This run uses the ASAP7 PDK with modified .lib files. The gates' delay, capacitance and power values were changed, so the results differ from those of the original ASAP7. The other PDK files (.lef, .gds, wire RC) are unchanged.

--- src/rtl/feature_pingpong_sched_pkg.sv ---
// Shared definitions for the feature-memory ping-pong scheduler: bank state
// encodings, bank count and the default stall-counter width.
package feature_pingpong_sched_pkg;

    typedef enum logic [1:0] {
        BANK_EMPTY     = 2'b00,
        BANK_FILLING   = 2'b01,
        BANK_FULL      = 2'b10,
        BANK_COMPUTING = 2'b11
    } bank_state_e;

    localparam int unsigned NUM_FEATURE_BANKS       = 2;
    localparam int unsigned STALL_CNT_WIDTH_DEFAULT = 16;

endpackage

--- src/rtl/feature_bank_state.sv ---
// Single feature bank lifecycle: EMPTY -> FILLING -> FULL -> COMPUTING -> EMPTY.
// Each set_* only takes effect from its legal predecessor state; clear wins.
module feature_bank_state
    import feature_pingpong_sched_pkg::*;
(
    input  logic        clk,
    input  logic        rst,
    input  logic        clear,
    input  logic        set_fill,
    input  logic        set_full,
    input  logic        set_comp,
    input  logic        set_empty,
    output bank_state_e state
);

    always_ff @(posedge clk or negedge rst) begin
        if (!rst) begin
            state <= BANK_EMPTY;
        end else if (clear) begin
            state <= BANK_EMPTY;
        end else begin
            unique case (state)
                BANK_EMPTY:     if (set_fill)  state <= BANK_FILLING;
                BANK_FILLING:   if (set_full)  state <= BANK_FULL;
                BANK_FULL:      if (set_comp)  state <= BANK_COMPUTING;
                BANK_COMPUTING: if (set_empty) state <= BANK_EMPTY;
                default:                       state <= BANK_EMPTY;
            endcase
        end
    end

endmodule

--- src/rtl/feature_pingpong_sched.sv ---
// Ping-pong scheduler: hands one feature bank to the fetcher and the other to
// the line-buffer reader, swapping them in strict alternation.
module feature_pingpong_sched
    import feature_pingpong_sched_pkg::*;
#(
    parameter int unsigned STALL_CNT_WIDTH = STALL_CNT_WIDTH_DEFAULT
) (
    input  logic                       clk,
    input  logic                       rst,
    input  logic                       fill_req,
    output logic                       fill_grant,
    output logic                       fill_bank,
    input  logic                       fill_done,
    input  logic                       comp_req,
    output logic                       comp_grant,
    output logic                       comp_bank,
    input  logic                       comp_done,
    input  logic                       flush,
    output logic [3:0]                 bank_state,
    output logic                       busy,
    output logic                       proto_err,
    output logic [STALL_CNT_WIDTH-1:0] stall_cycles
);

    bank_state_e banks [NUM_FEATURE_BANKS];
    logic        wr_ptr;
    logic        rd_ptr;
    logic        fill_start;
    logic        fill_accept;
    logic        comp_start;
    logic        comp_accept;

    // Grants look only at registered bank state, so a bank turning FULL on
    // this edge is not eligible for compute until the following one.
    always_comb begin
        fill_start  = !fill_grant && fill_req && (banks[wr_ptr] == BANK_EMPTY);
        fill_accept = fill_grant && fill_done;
        comp_start  = !comp_grant && comp_req && (banks[rd_ptr] == BANK_FULL);
        comp_accept = comp_grant && comp_done;
    end

    for (genvar b = 0; b < NUM_FEATURE_BANKS; b++) begin : g_bank
        feature_bank_state u_bank (
            .clk       (clk),
            .rst       (rst),
            .clear     (flush),
            .set_fill  (fill_start && (wr_ptr == 1'(b))),
            .set_full  (fill_accept && (fill_bank == 1'(b))),
            .set_comp  (comp_start && (rd_ptr == 1'(b))),
            .set_empty (comp_accept && (comp_bank == 1'(b))),
            .state     (banks[b])
        );
    end

    assign bank_state = {banks[1], banks[0]};
    assign busy       = (banks[0] != BANK_EMPTY) || (banks[1] != BANK_EMPTY);

    always_ff @(posedge clk or negedge rst) begin
        if (!rst) begin
            wr_ptr       <= 1'b0;
            rd_ptr       <= 1'b0;
            fill_grant   <= 1'b0;
            fill_bank    <= 1'b0;
            comp_grant   <= 1'b0;
            comp_bank    <= 1'b0;
            proto_err    <= 1'b0;
            stall_cycles <= '0;
        end else if (flush) begin
            wr_ptr       <= 1'b0;
            rd_ptr       <= 1'b0;
            fill_grant   <= 1'b0;
            fill_bank    <= 1'b0;
            comp_grant   <= 1'b0;
            comp_bank    <= 1'b0;
            proto_err    <= 1'b0;
            stall_cycles <= '0;
        end else begin
            if (fill_accept) begin
                fill_grant <= 1'b0;
                wr_ptr     <= ~wr_ptr;
            end else if (fill_start) begin
                fill_grant <= 1'b1;
                fill_bank  <= wr_ptr;
            end

            if (comp_accept) begin
                comp_grant <= 1'b0;
                rd_ptr     <= ~rd_ptr;
            end else if (comp_start) begin
                comp_grant <= 1'b1;
                comp_bank  <= rd_ptr;
            end

            if ((fill_done && !fill_grant) || (comp_done && !comp_grant)) begin
                proto_err <= 1'b1;
            end

            if (comp_req && !comp_grant && (stall_cycles != '1)) begin
                stall_cycles <= stall_cycles + STALL_CNT_WIDTH'(1);
            end
        end
    end

endmodule

--- config.mk ---
export PLATFORM = asap7
export DESIGN_NAME = feature_pingpong_sched
export DESIGN_NICKNAME = d
export VERILOG_FILES = /design/src/rtl/feature_pingpong_sched_pkg.sv /design/src/rtl/feature_bank_state.sv /design/src/rtl/feature_pingpong_sched.sv
export SDC_FILE = /design/constraint.sdc
export NUM_CORES = 1
export LEC_CHECK = 0
export BC_NLDM_LIB_FILES = /design/modified/asap7sc7p5t_AO_RVT_FF_nldm_211120.lib /design/modified/asap7sc7p5t_INVBUF_RVT_FF_nldm_220122.lib /design/modified/asap7sc7p5t_OA_RVT_FF_nldm_211120.lib /design/modified/asap7sc7p5t_SIMPLE_RVT_FF_nldm_211120.lib /design/modified/asap7sc7p5t_SEQ_RVT_FF_nldm_220123.lib
export BUFFER_PORTS_ARGS = -buffer_cell BUFx2_ASAP7_75t_R
export CAP_MARGIN = 20
export CORE_AREA = 2 2 9.2 9.4
export CORNER = BC
export DETAILED_ROUTE_END_ITERATION = 7
export DIE_AREA = 0 0 11.2 11.4
export PLACE_DENSITY = 0.77
export SLEW_MARGIN = 5
export SYNTH_ARGS = -nofsm -noshare
export SYNTH_HDL_FRONTEND = slang
export SYNTH_HIERARCHICAL = 1
export SYNTH_MINIMUM_KEEP_SIZE = 0
export SYNTH_SLANG_ARGS = --single-unit
--- constraint.sdc ---
# times in ps, capacitances in fF
create_clock -name clk -period 169 [get_ports clk]
set_input_delay 8.45 -clock clk [delete_from_list [all_inputs] [get_ports clk]]
set_output_delay 8.45 -clock clk [all_outputs]
set_load 3 [all_outputs]
--- asap7_excerpts/config.mk ---
# Some lines of asap7/config.mk
# The design's config.mk overrides what is set with ?=.
export DONT_USE_CELLS          = *x1p*_ASAP7* *xp*_ASAP7*
export DONT_USE_CELLS          += SDF* ICG*
export PLACE_DENSITY ?= 0.60
export MIN_ROUTING_LAYER       ?= M2
export MIN_CLK_ROUTING_LAYER   ?= M4
export MAX_ROUTING_LAYER       ?= M7
--- asap7_excerpts/tech.lef ---
# Some lines of asap7/lef/asap7_tech_1x_201209.lef
LAYER M1
  TYPE ROUTING ;
  DIRECTION VERTICAL ;
  PITCH 0.036 ;
  WIDTH 0.018 ;
END M1
LAYER M2
  TYPE ROUTING ;
  DIRECTION HORIZONTAL ;
  WIDTH 0.018 ;
  PITCH 0.045 0.036 ;
END M2
LAYER M3
  TYPE ROUTING ;
  DIRECTION VERTICAL ;
  PITCH 0.036 ;
  WIDTH 0.018 ;
END M3
LAYER M4
  TYPE ROUTING ;
  DIRECTION HORIZONTAL ;
  PITCH 0.048 ;
  WIDTH 0.024 ;
END M4
LAYER M5
  TYPE ROUTING ;
  DIRECTION VERTICAL ;
  PITCH 0.048 ;
  WIDTH 0.024 ;
END M5
LAYER M6
  TYPE ROUTING ;
  DIRECTION HORIZONTAL ;
  PITCH 0.064 ;
  WIDTH 0.032 ;
END M6
LAYER M7
  TYPE ROUTING ;
  DIRECTION VERTICAL ;
  PITCH 0.064 ;
  WIDTH 0.032 ;
  TYPE ROUTING ;
  DIRECTION VERTICAL ;
END M7
# Some lines of asap7/lef/asap7sc7p5t_28_R_1x_220121a.lef
SITE asap7sc7p5t
  CLASS CORE ;
  SIZE 0.054 BY 0.270 ;
END asap7sc7p5t
--- asap7_excerpts/setRC.tcl ---
# Some lines of asap7/setRC.tcl
# kohm/um and fF/um, for estimates until the routed wires are extracted.
set_layer_rc -layer M2 -resistance 4.62311E-02 -capacitance 1.84542E-01
set_layer_rc -layer M3 -resistance 3.63251E-02 -capacitance 1.53955E-01
set_layer_rc -layer M4 -resistance 2.03083E-02 -capacitance 1.89434E-01
set_layer_rc -layer M5 -resistance 1.93005E-02 -capacitance 1.71593E-01
set_layer_rc -layer M6 -resistance 1.18619E-02 -capacitance 1.76146E-01
set_layer_rc -layer M7 -resistance 1.25311E-02 -capacitance 1.47030E-01
set_wire_rc -signal -resistance 3.23151E-02 -capacitance 1.73323E-01
set_wire_rc -clock -resistance 5.13971E-02 -capacitance 1.44549E-01
--- asap7_excerpts/modified/cells.lib ---
/* modified .lib (not the original values) */
/* Excerpt of the modified library that the flow read. Cells: for some kinds of gate, the type with
   the most total area after synthesis (run 1). Some cells of the worst setup path after synthesis
   (run 1) are included. Delay tables are given for some arcs of that path, cut to the rows and
   columns near its slews and loads. Where several tables fit an arc's edges, the slowest sets its
   delay; tables that set no delay on this path are left out. The other tables are samples, cut to
   their first index points. Units and nominal conditions, the same in each file, are given once.
   Other cells, attributes and tables are omitted. */
/* /design/modified/asap7sc7p5t_AO_RVT_FF_nldm_211120.lib (modified) */
library (asap7sc7p5t_AO_RVT_FF_nldm_211120) {
  delay_model : table_lookup;
  capacitive_load_unit (1,ff);
  leakage_power_unit : "1pW";
  time_unit : "1ps";
  voltage_unit : "1V";
  nom_voltage : 0.77;
  lu_table_template (delay_template_7x7_x1) {
    variable_1 : input_net_transition;
    variable_2 : total_output_net_capacitance;
  }
  cell (AO32x1_ASAP7_75t_R) {
    area : 0.11664;
    pin (Y) {
      direction : output;
      function : "(A1 * A2 * A3) + (B1 * B2)";
      timing () {
        related_pin : "B1";
        timing_sense : positive_unate;
        timing_type : combinational;
        when : "(A1 * A2 * !A3 * B2)";
        cell_fall (delay_template_7x7_x1) {
          index_1 ("5, 10");
          index_2 ("0.72, 1.44, 2.88");
          values ( \
            "18.7966, 21.0378, 24.8228", \
            "19.9969, 22.2623, 26.03" \
          );
        }
      }
    }
    pin (A1) {
      direction : input;
      capacitance : 0.533696;
    }
    pin (A2) {
      direction : input;
      capacitance : 0.450948;
    }
    pin (A3) {
      direction : input;
      capacitance : 0.49675;
    }
    pin (B1) {
      direction : input;
      capacitance : 0.466473;
    }
    pin (B2) {
      direction : input;
      capacitance : 0.425365;
    }
  }
  cell (AOI21x1_ASAP7_75t_R) {
    area : 0.11664;
    leakage_power () {
      value : 174.512;
    }
    pin (Y) {
      direction : output;
      function : "(!A1 * !B) + (!A2 * !B)";
    }
    pin (A1) {
      direction : input;
      capacitance : 1.1902;
    }
    pin (A2) {
      direction : input;
      capacitance : 1.04618;
    }
    pin (B) {
      direction : input;
      capacitance : 1.19196;
    }
  }
}
/* /design/modified/asap7sc7p5t_INVBUF_RVT_FF_nldm_220122.lib (modified) */
library (asap7sc7p5t_INVBUF_RVT_FF_nldm_211120) {
  lu_table_template (delay_template_7x7_x1) {
    variable_1 : input_net_transition;
    variable_2 : total_output_net_capacitance;
  }
  power_lut_template (power_template_7x7_x1) {
    variable_1 : input_transition_time;
    variable_2 : total_output_net_capacitance;
  }
  cell (BUFx6f_ASAP7_75t_R) {
    area : 0.1458;
    leakage_power () {
      value : 550.562;
    }
    pin (Y) {
      direction : output;
      function : "A";
      timing () {
        related_pin : "A";
        timing_sense : positive_unate;
        timing_type : combinational;
        cell_rise (delay_template_7x7_x1) {
          index_1 ("5, 10, 20");
          index_2 ("2.88, 5.76");
          values ( \
            "9.05548, 10.4314", \
            "10.3317, 11.7007", \
            "12.3852, 13.7701" \
          );
        }
      }
    }
    pin (A) {
      direction : input;
      capacitance : 1.5198;
    }
  }
  cell (INVx1_ASAP7_75t_R) {
    area : 0.04374;
    leakage_power () {
      value : 60.6661;
    }
    pin (Y) {
      direction : output;
      function : "!A";
      timing () {
        related_pin : "A";
        timing_sense : negative_unate;
        timing_type : combinational;
        cell_rise (delay_template_7x7_x1) {
          index_1 ("10, 20, 40, 80");
          index_2 ("2.88, 5.76, 11.52");
          values ( \
            "12.4623, 19.9859, 34.9168", \
            "15.9136, 23.4411, 38.3246", \
            "21.2263, 30.3025, 45.4219", \
            "28.5724, 40.7913, 59.0966" \
          );
        }
      }
      internal_power () {
        related_pin : "A";
        rise_power (power_template_7x7_x1) {
          index_1 ("5, 10");
          index_2 ("0.72, 1.44, 2.88");
          values ( \
            "0.277883, 0.286194, 0.293013", \
            "0.267554, 0.272555, 0.277618" \
          );
        }
      }
    }
    pin (A) {
      direction : input;
      capacitance : 0.820459;
    }
  }
}
/* /design/modified/asap7sc7p5t_OA_RVT_FF_nldm_211120.lib (modified) */
library (asap7sc7p5t_OA_RVT_FF_nldm_211120) {
  lu_table_template (delay_template_7x7_x1) {
    variable_1 : input_net_transition;
    variable_2 : total_output_net_capacitance;
  }
  cell (OA211x2_ASAP7_75t_R) {
    area : 0.11664;
    leakage_power () {
      value : 208.753;
    }
    pin (Y) {
      direction : output;
      function : "(A1 * B * C) + (A2 * B * C)";
      timing () {
        related_pin : "A2";
        timing_sense : positive_unate;
        timing_type : combinational;
        cell_fall (delay_template_7x7_x1) {
          index_1 ("10, 20, 40");
          index_2 ("1.44, 2.88, 5.76");
          values ( \
            "23.0863, 25.8167, 30.2774", \
            "26.0844, 28.815, 33.2268", \
            "31.6097, 34.318, 38.7527" \
          );
        }
      }
    }
    pin (A1) {
      direction : input;
      capacitance : 0.687281;
    }
    pin (A2) {
      direction : input;
      capacitance : 0.724432;
    }
    pin (B) {
      direction : input;
      capacitance : 0.555012;
    }
    pin (C) {
      direction : input;
      capacitance : 0.568021;
    }
  }
}
/* /design/modified/asap7sc7p5t_SIMPLE_RVT_FF_nldm_211120.lib (modified) */
library (asap7sc7p5t_SIMPLE_RVT_FF_nldm_250407) {
  lu_table_template (delay_template_7x7) {
    variable_1 : input_net_transition;
    variable_2 : total_output_net_capacitance;
  }
  power_lut_template (power_template_7x7) {
    variable_1 : input_transition_time;
    variable_2 : total_output_net_capacitance;
  }
  cell (AND2x2_ASAP7_75t_R) {
    area : 0.08748;
    pin (Y) {
      direction : output;
      function : "(A * B)";
      timing () {
        related_pin : "B";
        timing_sense : positive_unate;
        timing_type : combinational;
        cell_fall (delay_template_7x7) {
          index_1 ("5, 10");
          index_2 ("1.44, 2.88, 5.76");
          values ( \
            "14.6259, 16.9812, 20.9926", \
            "16.3501, 18.7056, 22.7207" \
          );
        }
      }
    }
    pin (A) {
      direction : input;
      capacitance : 0.763461;
    }
    pin (B) {
      direction : input;
      capacitance : 0.778965;
    }
  }
  cell (AND3x1_ASAP7_75t_R) {
    area : 0.08748;
    cell_leakage_power : 103.817;
    leakage_power () {
      value : 103.817;
    }
    pin (Y) {
      direction : output;
      function : "(A * B * C)";
    }
    pin (A) {
      direction : input;
      capacitance : 0.881985;
    }
    pin (B) {
      direction : input;
      capacitance : 0.826803;
    }
    pin (C) {
      direction : input;
      capacitance : 0.871313;
    }
  }
  cell (NAND2x1_ASAP7_75t_R) {
    area : 0.08748;
    cell_leakage_power : 168.683;
    leakage_power () {
      value : 168.683;
    }
    pin (Y) {
      direction : output;
      function : "(!A) + (!B)";
      timing () {
        related_pin : "A";
        timing_sense : negative_unate;
        timing_type : combinational;
        cell_rise (delay_template_7x7) {
          index_1 ("5, 10, 20");
          index_2 ("0.72, 1.44");
          values ( \
            "5.19581, 6.53732", \
            "6.29397, 7.64349", \
            "8.23718, 9.8429" \
          );
        }
      }
    }
    pin (A) {
      direction : input;
      capacitance : 1.46741;
    }
    pin (B) {
      direction : input;
      capacitance : 1.46955;
    }
  }
  cell (NOR2x1_ASAP7_75t_R) {
    area : 0.08748;
    cell_leakage_power : 109.636;
    leakage_power () {
      value : 109.636;
    }
    pin (Y) {
      direction : output;
      function : "(!A * !B)";
      timing () {
        related_pin : "B";
        timing_sense : negative_unate;
        timing_type : combinational;
        cell_fall (delay_template_7x7) {
          index_1 ("20, 40, 80");
          index_2 ("1.44, 2.88, 5.76");
          values ( \
            "8.79841, 12.0199, 17.3337", \
            "11.178, 15.4057, 21.9867", \
            "14.3535, 19.9111, 28.6298" \
          );
        }
      }
      internal_power () {
        related_pin : "B";
        rise_power (power_template_7x7) {
          index_1 ("5, 10, 20");
          index_2 ("0.72, 1.44");
          values ( \
            "0.845027, 0.864555", \
            "0.823314, 0.839509", \
            "0.819478, 0.827695" \
          );
        }
      }
    }
    pin (A) {
      direction : input;
      capacitance : 1.08944;
    }
    pin (B) {
      direction : input;
      capacitance : 1.10419;
    }
  }
  cell (OR4x1_ASAP7_75t_R) {
    area : 0.10206;
    cell_leakage_power : 103.801;
    leakage_power () {
      value : 103.801;
    }
    pin (Y) {
      direction : output;
      function : "(A) + (B) + (C) + (D)";
      timing () {
        related_pin : "A";
        timing_sense : positive_unate;
        timing_type : combinational;
        cell_rise (delay_template_7x7) {
          index_1 ("5, 10");
          index_2 ("0.72, 1.44");
          values ( \
            "6.94768, 8.38219", \
            "7.94038, 9.37662" \
          );
        }
      }
    }
    pin (A) {
      direction : input;
      capacitance : 0.788316;
    }
    pin (B) {
      direction : input;
      capacitance : 0.736374;
    }
    pin (C) {
      direction : input;
      capacitance : 0.734801;
    }
    pin (D) {
      direction : input;
      capacitance : 0.756532;
    }
  }
  cell (TIEHIx1_ASAP7_75t_R) {
    area : 0.04374;
    cell_leakage_power : 1.06376;
    leakage_power () {
      value : 1.06376;
    }
    pin (H) {
      direction : output;
      function : "1";
    }
  }
  cell (XNOR2x2_ASAP7_75t_R) {
    area : 0.16038;
    cell_leakage_power : 305.643;
    leakage_power () {
      value : 305.643;
    }
    pin (Y) {
      direction : output;
      function : "(A * B) + (!A * !B)";
      timing () {
        related_pin : "A";
        timing_sense : non_unate;
        timing_type : combinational;
        cell_rise (delay_template_7x7) {
          index_1 ("5, 10");
          index_2 ("1.44, 2.88, 5.76");
          values ( \
            "22.3941, 24.8429, 29.2394", \
            "23.642, 26.0966, 30.4886" \
          );
        }
      }
    }
    pin (A) {
      direction : input;
      capacitance : 1.42856;
    }
    pin (B) {
      direction : input;
      capacitance : 1.33893;
    }
  }
}
/* /design/modified/asap7sc7p5t_SEQ_RVT_FF_nldm_220123.lib (modified) */
library (asap7sc7p5t_SEQ_RVT_FF_nldm_220123) {
  lu_table_template (delay_template_7x7) {
    variable_1 : input_net_transition;
    variable_2 : total_output_net_capacitance;
  }
  power_lut_template (passive_power_template_7x1) {
    variable_1 : input_transition_time;
  }
  cell (DFFASRHQNx1_ASAP7_75t_R) {
    area : 0.37908;
    leakage_power () {
      value : 348.928;
    }
    pin (QN) {
      direction : output;
      function : "IQN";
      timing () {
        related_pin : "CLK";
        timing_sense : non_unate;
        timing_type : rising_edge;
        cell_fall (delay_template_7x7) {
          index_1 ("5, 10");
          index_2 ("1.44, 2.88, 5.76, 11.52");
          values ( \
            "31.5437, 36.4701, 43.9841, 56.102", \
            "32.7428, 37.6697, 45.1814, 57.2989" \
          );
        }
      }
    }
    pin (CLK) {
      direction : input;
      capacitance : 0.644035;
      internal_power () {
        when : "(!D * !RESETN * !SETN * !QN)";
        rise_power (passive_power_template_7x1) {
          index_1 ("5, 10");
          values ( \
            "0.371295, 0.365923" \
          );
        }
      }
    }
    pin (D) {
      direction : input;
      capacitance : 0.797989;
    }
    pin (RESETN) {
      direction : input;
      capacitance : 1.02772;
    }
    pin (SETN) {
      direction : input;
      capacitance : 1.49051;
    }
    ff (IQN,IQNN) {
      clear : "!SETN";
      clocked_on : "CLK";
      next_state : "!D";
      preset : "!RESETN";
    }
  }
}
Results with the modified .lib:
# Use of the excerpt's cells after synthesis (run 1)
[synth_cell_usage]
columns = ["cell_type", "count", "total_area_um2"]
rows = [
  ["DFFASRHQNx1", 27, 10.235],
  ["INVx1", 33, 1.443],
  ["NOR2x1", 11, 0.962],
  ["AOI21x1", 8, 0.933],
  ["OA211x2", 8, 0.933],
  ["OR4x1", 9, 0.919],
  ["AND3x1", 10, 0.875],
  ["NAND2x1", 9, 0.787],
  ["AND2x2", 7, 0.612],
  ["BUFx6f", 4, 0.583],
  ["AO32x1", 3, 0.350],
  ["XNOR2x2", 1, 0.160],
  ["TIEHIx1", 3, 0.131],
  ["types not in the excerpt (21)", 55, 6.474],
  ["all cells", 188, 25.398],
]

# Slew, load and delay along the worst setup path after synthesis (run 1)
# OpenSTA, ideal clock, no wires.
[synth_launch]
path_kind = "reg2reg"
launch_clk_at_ps = 0.0
[synth_arcs]
columns = ["cell_type", "arc", "edge_in_out", "input_transition_ps", "fanout", "load_cap_fF", "cell_delay_ps", "out_arrival_ps"]
rows = [
  ["DFFASRHQNx1", "CLK->QN", "rise->fall", 0.0, 5, 5.06, 41.0, 41.0],
  ["INVx1", "A->Y", "fall->rise", 29.0, 5, 6.66, 28.9, 69.8],
  ["NOR2x1", "B->Y", "rise->fall", 43.6, 3, 3.03, 16.2, 86.0],
  ["OA211x2", "A2->Y", "fall->fall", 20.5, 3, 2.93, 29.0, 115.0],
  ["AND3x1", "C->Y", "fall->fall", 14.8, 1, 0.78, 15.4, 130.4],
  ["AND2x2", "B->Y", "fall->fall", 7.2, 1, 0.61, 14.0, 144.4],
  ["AO21x1", "B->Y", "fall->fall", 6.2, 1, 0.47, 13.3, 157.8],
  ["AO32x1", "B1->Y", "fall->fall", 6.4, 1, 0.79, 19.4, 177.1],
]
[synth_path_end]
arrival_time_ps = 177.1
t_required_ps = 164.5
setup_slack_ps = -12.6

Results with the modified .lib:
==> metrics.txt, run 1 <==
Root Buffer=BUFx2; first-pass GRT wire length=836 um; yosys warns=34; port bufs=32; CP Class=flop to flop; vias after detailed routing=1980; Worst Setup SP=g_bank[0].u_bank/state[0]$_DFFE_PN0P_; Final Wtd Congestion=0.556; Post-Route WL=510 um; Switch Pwr=188 uW; Reg power frac=37.1%; outcome=finished clean; Clock Path Buffers=2; total iterations of the first detailed-routing run=3; crit share post-route=93.6%; share of layout cells above drive strength 1=35.0%; Place WS=14.4 ps; CP max FO=3; CP Launch Type=flop; Routed Antenna Nets=0; Max H-tree Level=1; top cells by area, synth=DFFASRHQNx1 (40%), INVx1 (5.7%), NOR2x1 (3.8%); Worst Tran Pin Value=~70 ps; vias in the first global route=about 1800; GRT overflow=0; Max VDD drop=4.84 mV; critical path arrival=182 ps; die height=11.4 um; TritonCTS Buffers=3; pin count of the biggest net entering global routing=22; Total GRT Usage=4.93%; pwr dens=16100 nW/um^2; clock network fraction of total power=26.8%; reported max-cap violation count=0; clock sink total=27; fin area=between 30 and 40 um^2; total core area=50.0 um^2; Die X=11.2 um; DR WL/cell=1.63 um; Total Nets Final=268; leakage=30.6 nW; M2 wire length=193 um; I/O pin count=33; Gate Count Post-Synth=188; final number of hold-violating endpoints=0; max_slew headroom=between 70% and 80%; routed wl M4=slightly below 50 um; Final setup viols=0; reg2reg start=g_bank[0].u_bank/state[0]$_DFFE_PN0P_; vias per cell=6.35; n_diodes=0; cell accounting for the most synthesized area=DFFASRHQNx1; Rows=26; Net Sw Frac=between 30% and 40%; Post-CTS Setup Bufs=0; worst path setup slack after routing=10.8 ps; Die Footprint=128 um^2; synthesized area per cell=0.135 um^2; Req. time, crit path=193 ps; synthesis-to-layout area growth=23.5%; CTS clock-pin slew for the worst setup and hold paths=31 ps; netlist area before placement=25.4 um^2; FMAX=6320 MHz; Worst Skew=3.78 ps; CTS tree=built; # hold bufs at CTS=5; HP Class=input port to flop; sequential area share after synthesis=between 40% and 50%; Residual DRC=0; Setup crit end kind=flop; DRC marker count from the first detailed-route iteration=between 50 and 60; logic gate share of total power=36.0%; #FFs+latches synth=27; top-area cell type share of the netlist area=40.3%; clock latency on the worst-skew pair=33 ps; unrepaired setup endpoints after global routing=false; Placed Area=between 30 and 40 um^2; cts repair resizes=0; M3 Routed Length=249 um; Initial Utilization=approximately 51%; Final Critical Period=158 ps; Internal=approximately 320 uW; Slew Limit Fails=0; Hold Crit Start=comp_done; distinct cell type count after synthesis=34; post-detail-place hpwl=402 um
-- cells by family (layout without fill, tap and decap cells) --
| group | Yosys count | count (layout) | share of synthesized area (%) |
|---|---|---|---|
| buffers and inverters | 40 | 88 | 9.01 |
| other | 3 | 27 | 0.517 |
| AND/OR/NAND/NOR | 74 | 74 | 30.2 |
| flip-flops | 27 | 27 | 40.3 |
| XOR/XNOR | 1 | 1 | 0.631 |
| AO/OA/AOI/OAI | 43 | 43 | 19.3 |
-- cells in the mapped netlist, drive strengths merged --
library cell	instances
OR2	3
AOI211	3
AO22	1
OA211	8
AND4	1
OAI21	7
XNOR2	1
OR4	10
TIEHI	3
NOR2	12
AO32	3
AND2	7
DFFASRHQN	27
AOI21	8
AND3	11
BUF	7
OR3	10
AO21	7
NAND2	9
INV	33
NOR3	4
NAND3	3
OR5	3
AND5	1
OA21	6
-- per-stage QoR --
stage	hold WS (ps)	utilization (%)	total power, mW	TNS (ps)	cells
2_1_floorplan	-4.73	-	0.320	-2.47	212
3_3_place_gp	27.7	61.4	0.370	0	303
3_5_place_dp	27.9	61.4	0.370	0	303
4_1_cts	1.68	62.7	0.508	0	312
5_1_grt	1.56	62.7	0.521	0	312
6_report	2.51	62.7	0.504	0	312
-- area by class of cell --
class	count	area, um^2
flip-flops and latches	27	10.2
multi-input cells	118	12.7
tie cells	27	1.18
clock buffers	4	0.292
inverters	33	1.47
repair buffers	51	3.92
well taps	52	1.52
fillers	283	18.7
-- path summary, 6_finish.rpt --
kind / slack (ps) / endpoint / cells after the start
worst max-delay path: 11 / g_bank[1].u_bank/state[0]$_DFFE_PN0P_ / 7
worst min-delay path: 3 / comp_grant$_DFFE_PN0P_ / 4
worst min register to register: 35 / stall_cycles[15]$_DFFE_PN0P_ / 1
min in group asynchronous: 3 / stall_cycles[11]$_DFFE_PN0P_ / 3
max in group asynchronous: 125 / stall_cycles[0]$_DFFE_PN0P_ / 4
worst max register to register: 11 / g_bank[1].u_bank/state[0]$_DFFE_PN0P_ / 7
-- critical path: stages, from the launching register on --
cell and delay, ps:
DFFASRHQNx1 43, INVx2 8, NOR2x1 11, OA211x2 26
AND3x1 20, AND2x2 16, AO21x1 9, AO32x1 16
-- placed cells by master (no fill, tap or decap), types with 2 or more instances in the layout --
master,Yosys,routed
AND2x2,7,7
AND3x1,10,10
AO21x1,7,7
AO32x1,3,3
AOI211x1,3,3
AOI21x1,8,8
BUFx2,2,41
BUFx3,0,14
DFFASRHQNx1,27,27
INVx1,33,31
INVx2,0,2
NAND2x1,9,9
NAND3x1,3,3
NOR2x1,11,11
NOR3x1,3,3
OA211x2,8,8
OA21x2,6,6
OAI21x1,7,7
OR2x2,2,2
OR3x1,5,5
OR3x2,4,4
OR4x1,9,9
OR5x1,3,3
TIEHIx1,3,27
-- metal layers --
layer / part of all wire, % / global-route usage (%)
M7: 0 / 0
M6: 0 / 0
M3: 49 / 9.37
M2: 38 / 11.3
M5: 3.5 / 1.47
M4: 9.6 / 1.89
-- flip-flops by register name (all words and copies together) (netlist names) --
signal and cells:
comp_grant 1, rd_ptr 1, proto_err 1, stall_cycles 16, wr_ptr 1, g_bank.u_bank/state 4, comp_bank 1, fill_bank 1
fill_grant 1
-- power groups by stage --
| stage | clock network, mW | registers (mW) | logic (mW) |
|---|---|---|---|
| after floorplan | 0 | 0.193 | 0.127 |
| after global routing | 0.144 | 0.188 | 0.189 |
| after detailed placement | 0 | 0.192 | 0.178 |
| final | 0.135 | 0.187 | 0.182 |
| after CTS | 0.139 | 0.187 | 0.182 |
| after global placement | 0 | 0.192 | 0.178 |
No activity file was read; power rests on OpenSTA's default activity.
==> run 2, diff against run 1 <==
--- a/config.mk
+++ b/config.mk
@@ -8,11 +8,13 @@
 export BC_NLDM_LIB_FILES = /design/modified/asap7sc7p5t_AO_RVT_FF_nldm_211120.lib /design/modified/asap7sc7p5t_INVBUF_RVT_FF_nldm_220122.lib /design/modified/asap7sc7p5t_OA_RVT_FF_nldm_211120.lib /design/modified/asap7sc7p5t_SIMPLE_RVT_FF_nldm_211120.lib /design/modified/asap7sc7p5t_SEQ_RVT_FF_nldm_220123.lib
 export BUFFER_PORTS_ARGS = -buffer_cell BUFx2_ASAP7_75t_R
 export CAP_MARGIN = 20
-export CORE_AREA = 2 2 9.2 9.4
+export CELL_PAD_IN_SITES_DETAIL_PLACEMENT = 0
+export CELL_PAD_IN_SITES_GLOBAL_PLACEMENT = 2
+export CORE_AREA = 2 2 10.9 11.1
 export CORNER = BC
 export DETAILED_ROUTE_END_ITERATION = 7
-export DIE_AREA = 0 0 11.2 11.4
-export PLACE_DENSITY = 0.77
+export DIE_AREA = 0 0 12.9 13.1
+export PLACE_DENSITY = 0.76
 export SLEW_MARGIN = 5
 export SYNTH_ARGS = -nofsm -noshare
 export SYNTH_HDL_FRONTEND = slang
Results with the modified .lib:
==> run 2 against run 1 <==
- combinational power rose by 3%
- fmax fell by 0.90%
- final cell count up 6.1%
- critical path depth shrank 3
- count of clock-buffer cells in the layout shrank 1
- total power up 2.5%
- critical path type unchanged
- largest power group unchanged
==> metrics.txt, run 2 (same netlist as run 1, synthesis figures left out) <==
share of layout cells above drive strength 1=36.2% (+1.2 points); worst path setup slack after routing=9.35 ps (-1.43 ps); vias in the first global route=1813 (+3.2%); Top Layer Used=M5; GRT overflow=0 (unchanged); Max VDD drop=5.11 mV (+5.6%); Req. time, crit path=192 ps (about the same); slowest stage delay, CP=44 ps (+2 ps); HP Class=input port to flop; post-detail-place hpwl=440 um (+9.2%); Post-Route WL=584 um (+15%); synthesis-to-layout area growth=26.6%; Worst Tran Pin Value=73.8 ps (+3.47 ps); Total Nets Final=273 (+1.9%); post-route insts no fill=331 (+6.1%); fin area=32.2 um^2 (+2.6%); critical path arrival=183 ps (about the same); Total GRT Usage=4.28% (-0.64 points); Largest regs=stall_cycles (16), g_bank.u_bank/state (4); vias per cell=5.97 (-5.9%); leading cell types in the layout, fill and taps excluded=BUFx2 (44), INVx1 (31), DFFASRHQNx1 (27), TIEHIx1 (27), BUFx3 (15); leakage=31.4 nW (+2.5%); critical path's top delay family=simple AND/OR/NAND/NOR gates; cts repair resizes=0 (unchanged); crit share post-route=94.5% (+0.85 points); first-pass GRT wire length=925 um (+11%); setup TNS=0 ps (unchanged); pin count of the biggest net entering global routing=23 (+4.5%); Overall Power=517 uW (+2.5%); Root Buffer=BUFx2; die height=13.1 um (+15%); Residual DRC=0 (unchanged); DR WL/cell=1.76 um (+7.9%); CP Launch Type=flop; Slew Limit Fails=0 (unchanged); M2 wire length=242 um (+25%); CP Class=flop to flop; Rows=33 (+27%); Slowest-stage cell, CP=DFFASRHQNx1; Place WS=12.8 ps (-1.55 ps); total core area=78.4 um^2 (+57%); commonest non-fill, non-tap cell in the layout=BUFx2; Die X=12.9 um (+15%); reported max-cap violation count=0 (unchanged); FMAX=6260 MHz (-0.90%); pwr dens=16100 nW/um^2 (about the same); clock latency on the worst-skew pair=34 ps (+2 ps); I/O pin count=33 (unchanged); Post-CTS Setup Bufs=0 (unchanged); total iterations of the first detailed-routing run=2 (-1); clock sink total=27 (unchanged); Initial Utilization=32.4% (-18 points); Placed Area=31.2 um^2 (+1.6%); vias after detailed routing=1977 (-0.15%); CTS tree=built; Die Footprint=169 um^2 (+32%); Setup crit end kind=flop; TritonCTS Buffers=3 (unchanged); Max H-tree Level=1 (unchanged); max_slew headroom=76.9% (-1.1 points); n_diodes=0 (unchanged); fill cell count=431 (+52%); # hold bufs at CTS=9 (+4); Final setup viols=0 (unchanged); critical path, cell by cell=OR4x1 -> OR3x2 -> OAI21x1 -> OA211x2; Seq. cell area=10.2 um^2 (unchanged); Clock Path Buffers=2 (unchanged); DRC marker count from the first detailed-route iteration=53 (-5.4%); CP max FO=7 (+4); port bufs=32 (unchanged); routed wl M4=38 um (-22%); Final Wtd Congestion=0.528 (-5.1%); outcome=finished clean; Largest register FFs=16 (unchanged); unrepaired setup endpoints after global routing=false; final number of hold-violating endpoints=0 (unchanged); buffers and inverters on the worst path=0 (-1); Reg with most FFs=stall_cycles; M3 Routed Length=284 um (+14%); area occupied by multi-input gates=12.7 um^2 (unchanged); Final Critical Period=160 ps (+1.43 ps); Cells after DPL=318 (+5.0%); Worst Skew=4.56 ps (+0.782 ps); CTS clock-pin slew for the worst setup and hold paths=36 ps (+6 ps); Routed Antenna Nets=0 (unchanged)
## run 2: cell count changes in the layout (fill, tap and decap cells not counted)
cell / delta
INVx4: +1
BUFx3: +1
BUFx2: +3
## run 2: routing by layer
metal | up-vias | track usage [%]
M1 | 769 | -
M2 | 1095 | 9.76
M3 | 92 | 8.75
M4 | 21 | 1.06
M5 | 0 | 1.20
M6 | 0 | 0
M7 | - | 0
## run 2: worst reg2reg max path: cells and delay by family, from the launching register on
family / cells / stage delay, ps
compound gates: 2 / 37
flops: 1 / 44
simple gates: 2 / 67
## run 2: per-stage QoR
step | hold slack, ps | util [%]
6_report | 3.25 | 41.0
3_3_place_gp | 28.8 | 39.8
5_1_grt | 1.67 | 41.0
4_1_cts | 2.03 | 41.0
2_1_floorplan | -4.73 | -
3_5_place_dp | 29.2 | 39.8
## run 2: path summary, 6_finish.rpt
| kind | start | end | slack, ps | cells past startpoint |
|---|---|---|---|---|
| worst min register to register | stall_cycles[15]$_DFFE_PN0P_ | stall_cycles[15]$_DFFE_PN0P_ | 35 | 1 |
| worst max register to register | stall_cycles[9]$_DFFE_PN0P_ | stall_cycles[2]$_DFFE_PN0P_ | 9 | 4 |
| worst max-delay path | stall_cycles[9]$_DFFE_PN0P_ | stall_cycles[2]$_DFFE_PN0P_ | 9 | 4 |
| min in group asynchronous | rst | g_bank[0].u_bank/state[0]$_DFFE_PN0P_ | 7 | 5 |
| worst min-delay path | fill_done | fill_grant$_DFFE_PN0P_ | 3 | 3 |
| max in group asynchronous | rst | g_bank[1].u_bank/state[0]$_DFFE_PN0P_ | 129 | 5 |
## run 2: power by group
part,leakage (nW),switching [mW],internal (mW)
clock network,0.397,0.0953,0.0473
logic,25.9,0.0941,0.0928
registers,5.02,0.0122,0.175
total,31.4,0.202,0.315
## run 2: cell type report
class	count	share of cell area, %
Clock buffer	3	0.680
Clock inverter	1	0.272
Inverter	33	4.58
Multi-Input combinational cell	118	39.6
Sequential cell	27	31.8
Tap cell	66	5.98
Tie cell	27	3.67
Timing Repair Buffer	56	13.4
==> run 3, diff against run 2 <==
--- a/config.mk
+++ b/config.mk
@@ -14,7 +14,7 @@
 export CORNER = BC
 export DETAILED_ROUTE_END_ITERATION = 7
 export DIE_AREA = 0 0 12.9 13.1
-export PLACE_DENSITY = 0.76
+export PLACE_DENSITY = 0.84
 export SLEW_MARGIN = 5
 export SYNTH_ARGS = -nofsm -noshare
 export SYNTH_HDL_FRONTEND = slang
Results with the modified .lib:
==> run 3 against run 2 <==
- total power increased by 0.45%
- first-iteration DRC count up 74%
- global-route usage is 0.083 points lower
- highest routed layer unchanged
- combinational power hardly changed
- worst hold slack lost 2.4 ps
- largest cell class unchanged
- register-to-register slack hardly changed
- count of clock-buffer cells in the layout unchanged
- setup slack improved by 0.51 ps
- critical path type unchanged
- final area increased by 0.50%
- clock skew about the same
==> metrics.txt, run 3 (same netlist as run 1, synthesis figures left out) <==
CTS clock-pin slew for the worst setup and hold paths=37 ps (about the same); reported max-cap violation count=0 (unchanged); # hold bufs at CTS=10 (+1); first-pass GRT wire length=925 um (unchanged); Total GRT Usage=4.20% (-0.083 points); Die X=12.9 um (unchanged); Max H-tree Level=1 (unchanged); critical path, cell by cell=INVx2 -> NOR2x1 -> OA211x2 -> AND3x1 -> AND2x2 -> AO21x1 -> AO32x1; Worst Skew=4.60 ps (+0.0468 ps); Setup crit end kind=flop; fin area=32.3 um^2 (+0.50%); Largest register FFs=16 (unchanged); M2 wire length=237 um (-2.1%); port bufs=32 (unchanged); cts repair resizes=0 (unchanged); crit share post-route=94.2% (-0.30 points); die height=13.1 um (unchanged); Final Wtd Congestion=0.547 (+3.6%); outcome=finished clean; Die Footprint=169 um^2 (unchanged); max_slew headroom=80.2% (+3.3 points); commonest non-fill, non-tap cell in the layout=BUFx2; Post-Route WL=574 um (-1.7%); synthesis-to-layout area growth=27.3%; n_diodes=0 (unchanged); Largest regs=stall_cycles (16), g_bank.u_bank/state (4); vias after detailed routing=2009 (+1.6%); FMAX=6280 MHz (+0.32%); Routed Antenna Nets=0 (unchanged); Reg with most FFs=stall_cycles; leading cell types in the layout, fill and taps excluded=BUFx2 (45), INVx1 (31), DFFASRHQNx1 (27), TIEHIx1 (27), BUFx3 (16); Placed Area=31.3 um^2 (+0.28%); Worst Tran Pin Value=63.4 ps (-10.4 ps); buffers and inverters on the worst path=1 (+1); Final setup viols=0 (unchanged); Max VDD drop=4.79 mV (-6.2%); unrepaired setup endpoints after global routing=false; M3 Routed Length=278 um (-2.1%); Hold Crit Start=fill_done; fill cell count=457 (+6.0%); cell count of the worst hold path=3 (unchanged); Total Nets Final=275 (+0.73%); Req. time, crit path=196 ps (+4 ps); R2R Path End=g_bank[1].u_bank/state[0]$_DFFE_PN0P_; GRT overflow=0 (unchanged); reg2reg start=g_bank[0].u_bank/state[0]$_DFFE_PN0P_; Cells after DPL=319 (+0.31%); post-detail-place hpwl=433 um (-1.5%); DR WL/cell=1.72 um (-2.3%); clock latency on the worst-skew pair=35 ps (about the same); post-route insts no fill=333 (+0.60%); CP Class=flop to flop; Rows=33 (unchanged); clock sink total=27 (unchanged); pin count of the biggest net entering global routing=20 (-13%); routed wl M4=43 um (+13%); total iterations of the first detailed-routing run=3 (+1); WHS Endpoint=fill_grant$_DFFE_PN0P_; I/O pin count=33 (unchanged); leakage=31.7 nW (+1.1%); CTS tree=built; vias in the first global route=1861 (+2.6%); Final Critical Period=159 ps (-0.509 ps); Worst R2R Path Depth=7 (+3); CP Launch Type=flop; Clock Path Buffers=2 (unchanged); Post-CTS Setup Bufs=0 (unchanged); CP max FO=3 (-4); Residual DRC=0 (unchanged); HP Class=input port to flop; Place WS=12.8 ps (+0.00610 ps); final number of hold-violating endpoints=0 (unchanged); share of layout cells above drive strength 1=36.7% (+0.48 points); total core area=78.4 um^2 (unchanged); Slew Limit Fails=0 (unchanged); worst reg2reg setup slack=10 ps (about the same); critical path arrival=186 ps (+3 ps); DRC marker count from the first detailed-route iteration=92 (+74%); vias per cell=6.03 (+1.0%); pwr dens=16100 nW/um^2 (about the same); slowest stage delay, CP=44 ps (about the same); Overall Power=519 uW (+0.45%); worst path setup slack after routing=9.86 ps (+0.509 ps); Root Buffer=BUFx2; critical path's top delay family=compound AO/OA/AOI/OAI gates; Initial Utilization=32.4% (unchanged); Slowest-stage cell, CP=DFFASRHQNx1; TritonCTS Buffers=3 (unchanged)
==> run 3: worst max path at each step <==
stage / start / to / slack, ps / depth (start not counted)
2_1_floorplan: g_bank[0].u_bank/state[1]$_DFFE_PN0P_ / g_bank[1].u_bank/state[0]$_DFFE_PN0P_ / -2 / 7
3_3_place_gp: g_bank[0].u_bank/state[0]$_DFFE_PN0P_ / g_bank[1].u_bank/state[0]$_DFFE_PN0P_ / 15 / 7
3_5_place_dp: g_bank[0].u_bank/state[0]$_DFFE_PN0P_ / g_bank[1].u_bank/state[0]$_DFFE_PN0P_ / 13 / 7
4_1_cts: g_bank[0].u_bank/state[0]$_DFFE_PN0P_ / g_bank[1].u_bank/state[0]$_DFFE_PN0P_ / 10 / 7
5_1_grt: g_bank[0].u_bank/state[0]$_DFFE_PN0P_ / g_bank[1].u_bank/state[0]$_DFFE_PN0P_ / 7 / 7
6_report: g_bank[0].u_bank/state[0]$_DFFE_PN0P_ / g_bank[1].u_bank/state[0]$_DFFE_PN0P_ / 10 / 7
==> run 3: final cells by class <==
class	count	area (um^2)	area share [%]
multi-input cells	118	12.7	39.4
flip-flops and latches	27	10.2	31.7
repair buffers	58	4.46	13.8
well taps	66	1.92	5.95
inverters	33	1.47	4.56
tie cells	27	1.18	3.65
clock buffers	3	0.219	0.677
clock inverters	1	0.0875	0.271
==> run 3: power breakdown <==
part / switching [mW] / leakage [nW] / internal, mW
Clock: 0.0982 / 0.397 / 0.0476
Combinational: 0.0939 / 26.3 / 0.0920
Sequential: 0.0123 / 5.02 / 0.175
==> run 3: worst reg2reg max path, stage by stage (launching register included) <==
cell and delay, ps:
DFFASRHQNx1 44, INVx2 9, NOR2x1 12, OA211x2 26, AND3x1 20, AND2x2 16, AO21x1 9, AO32x1 16
==> run 3: stage by stage <==
step | hold WS, ps | utilization [%] | TNS [ps]
floorplan | -4.73 | - | -2.47
global placement | 28.7 | 39.9 | 0
detailed placement | 29.2 | 39.9 | 0
CTS | 1.43 | 41.2 | 0
global route | 1.38 | 41.2 | 0
finish | 0.865 | 41.2 | 0
==> run 3: layer usage <==
layer / vias up / global-route usage (%) / share of wire (%)
M1: 773 / - / -
M2: 1123 / 9.85 / 41
M3: 94 / 8.35 / 48
M4: 19 / 1.16 / 7.5
M5: 0 / 1.06 / 2.4
M6: 0 / 0 / 0
M7: - / 0 / 0
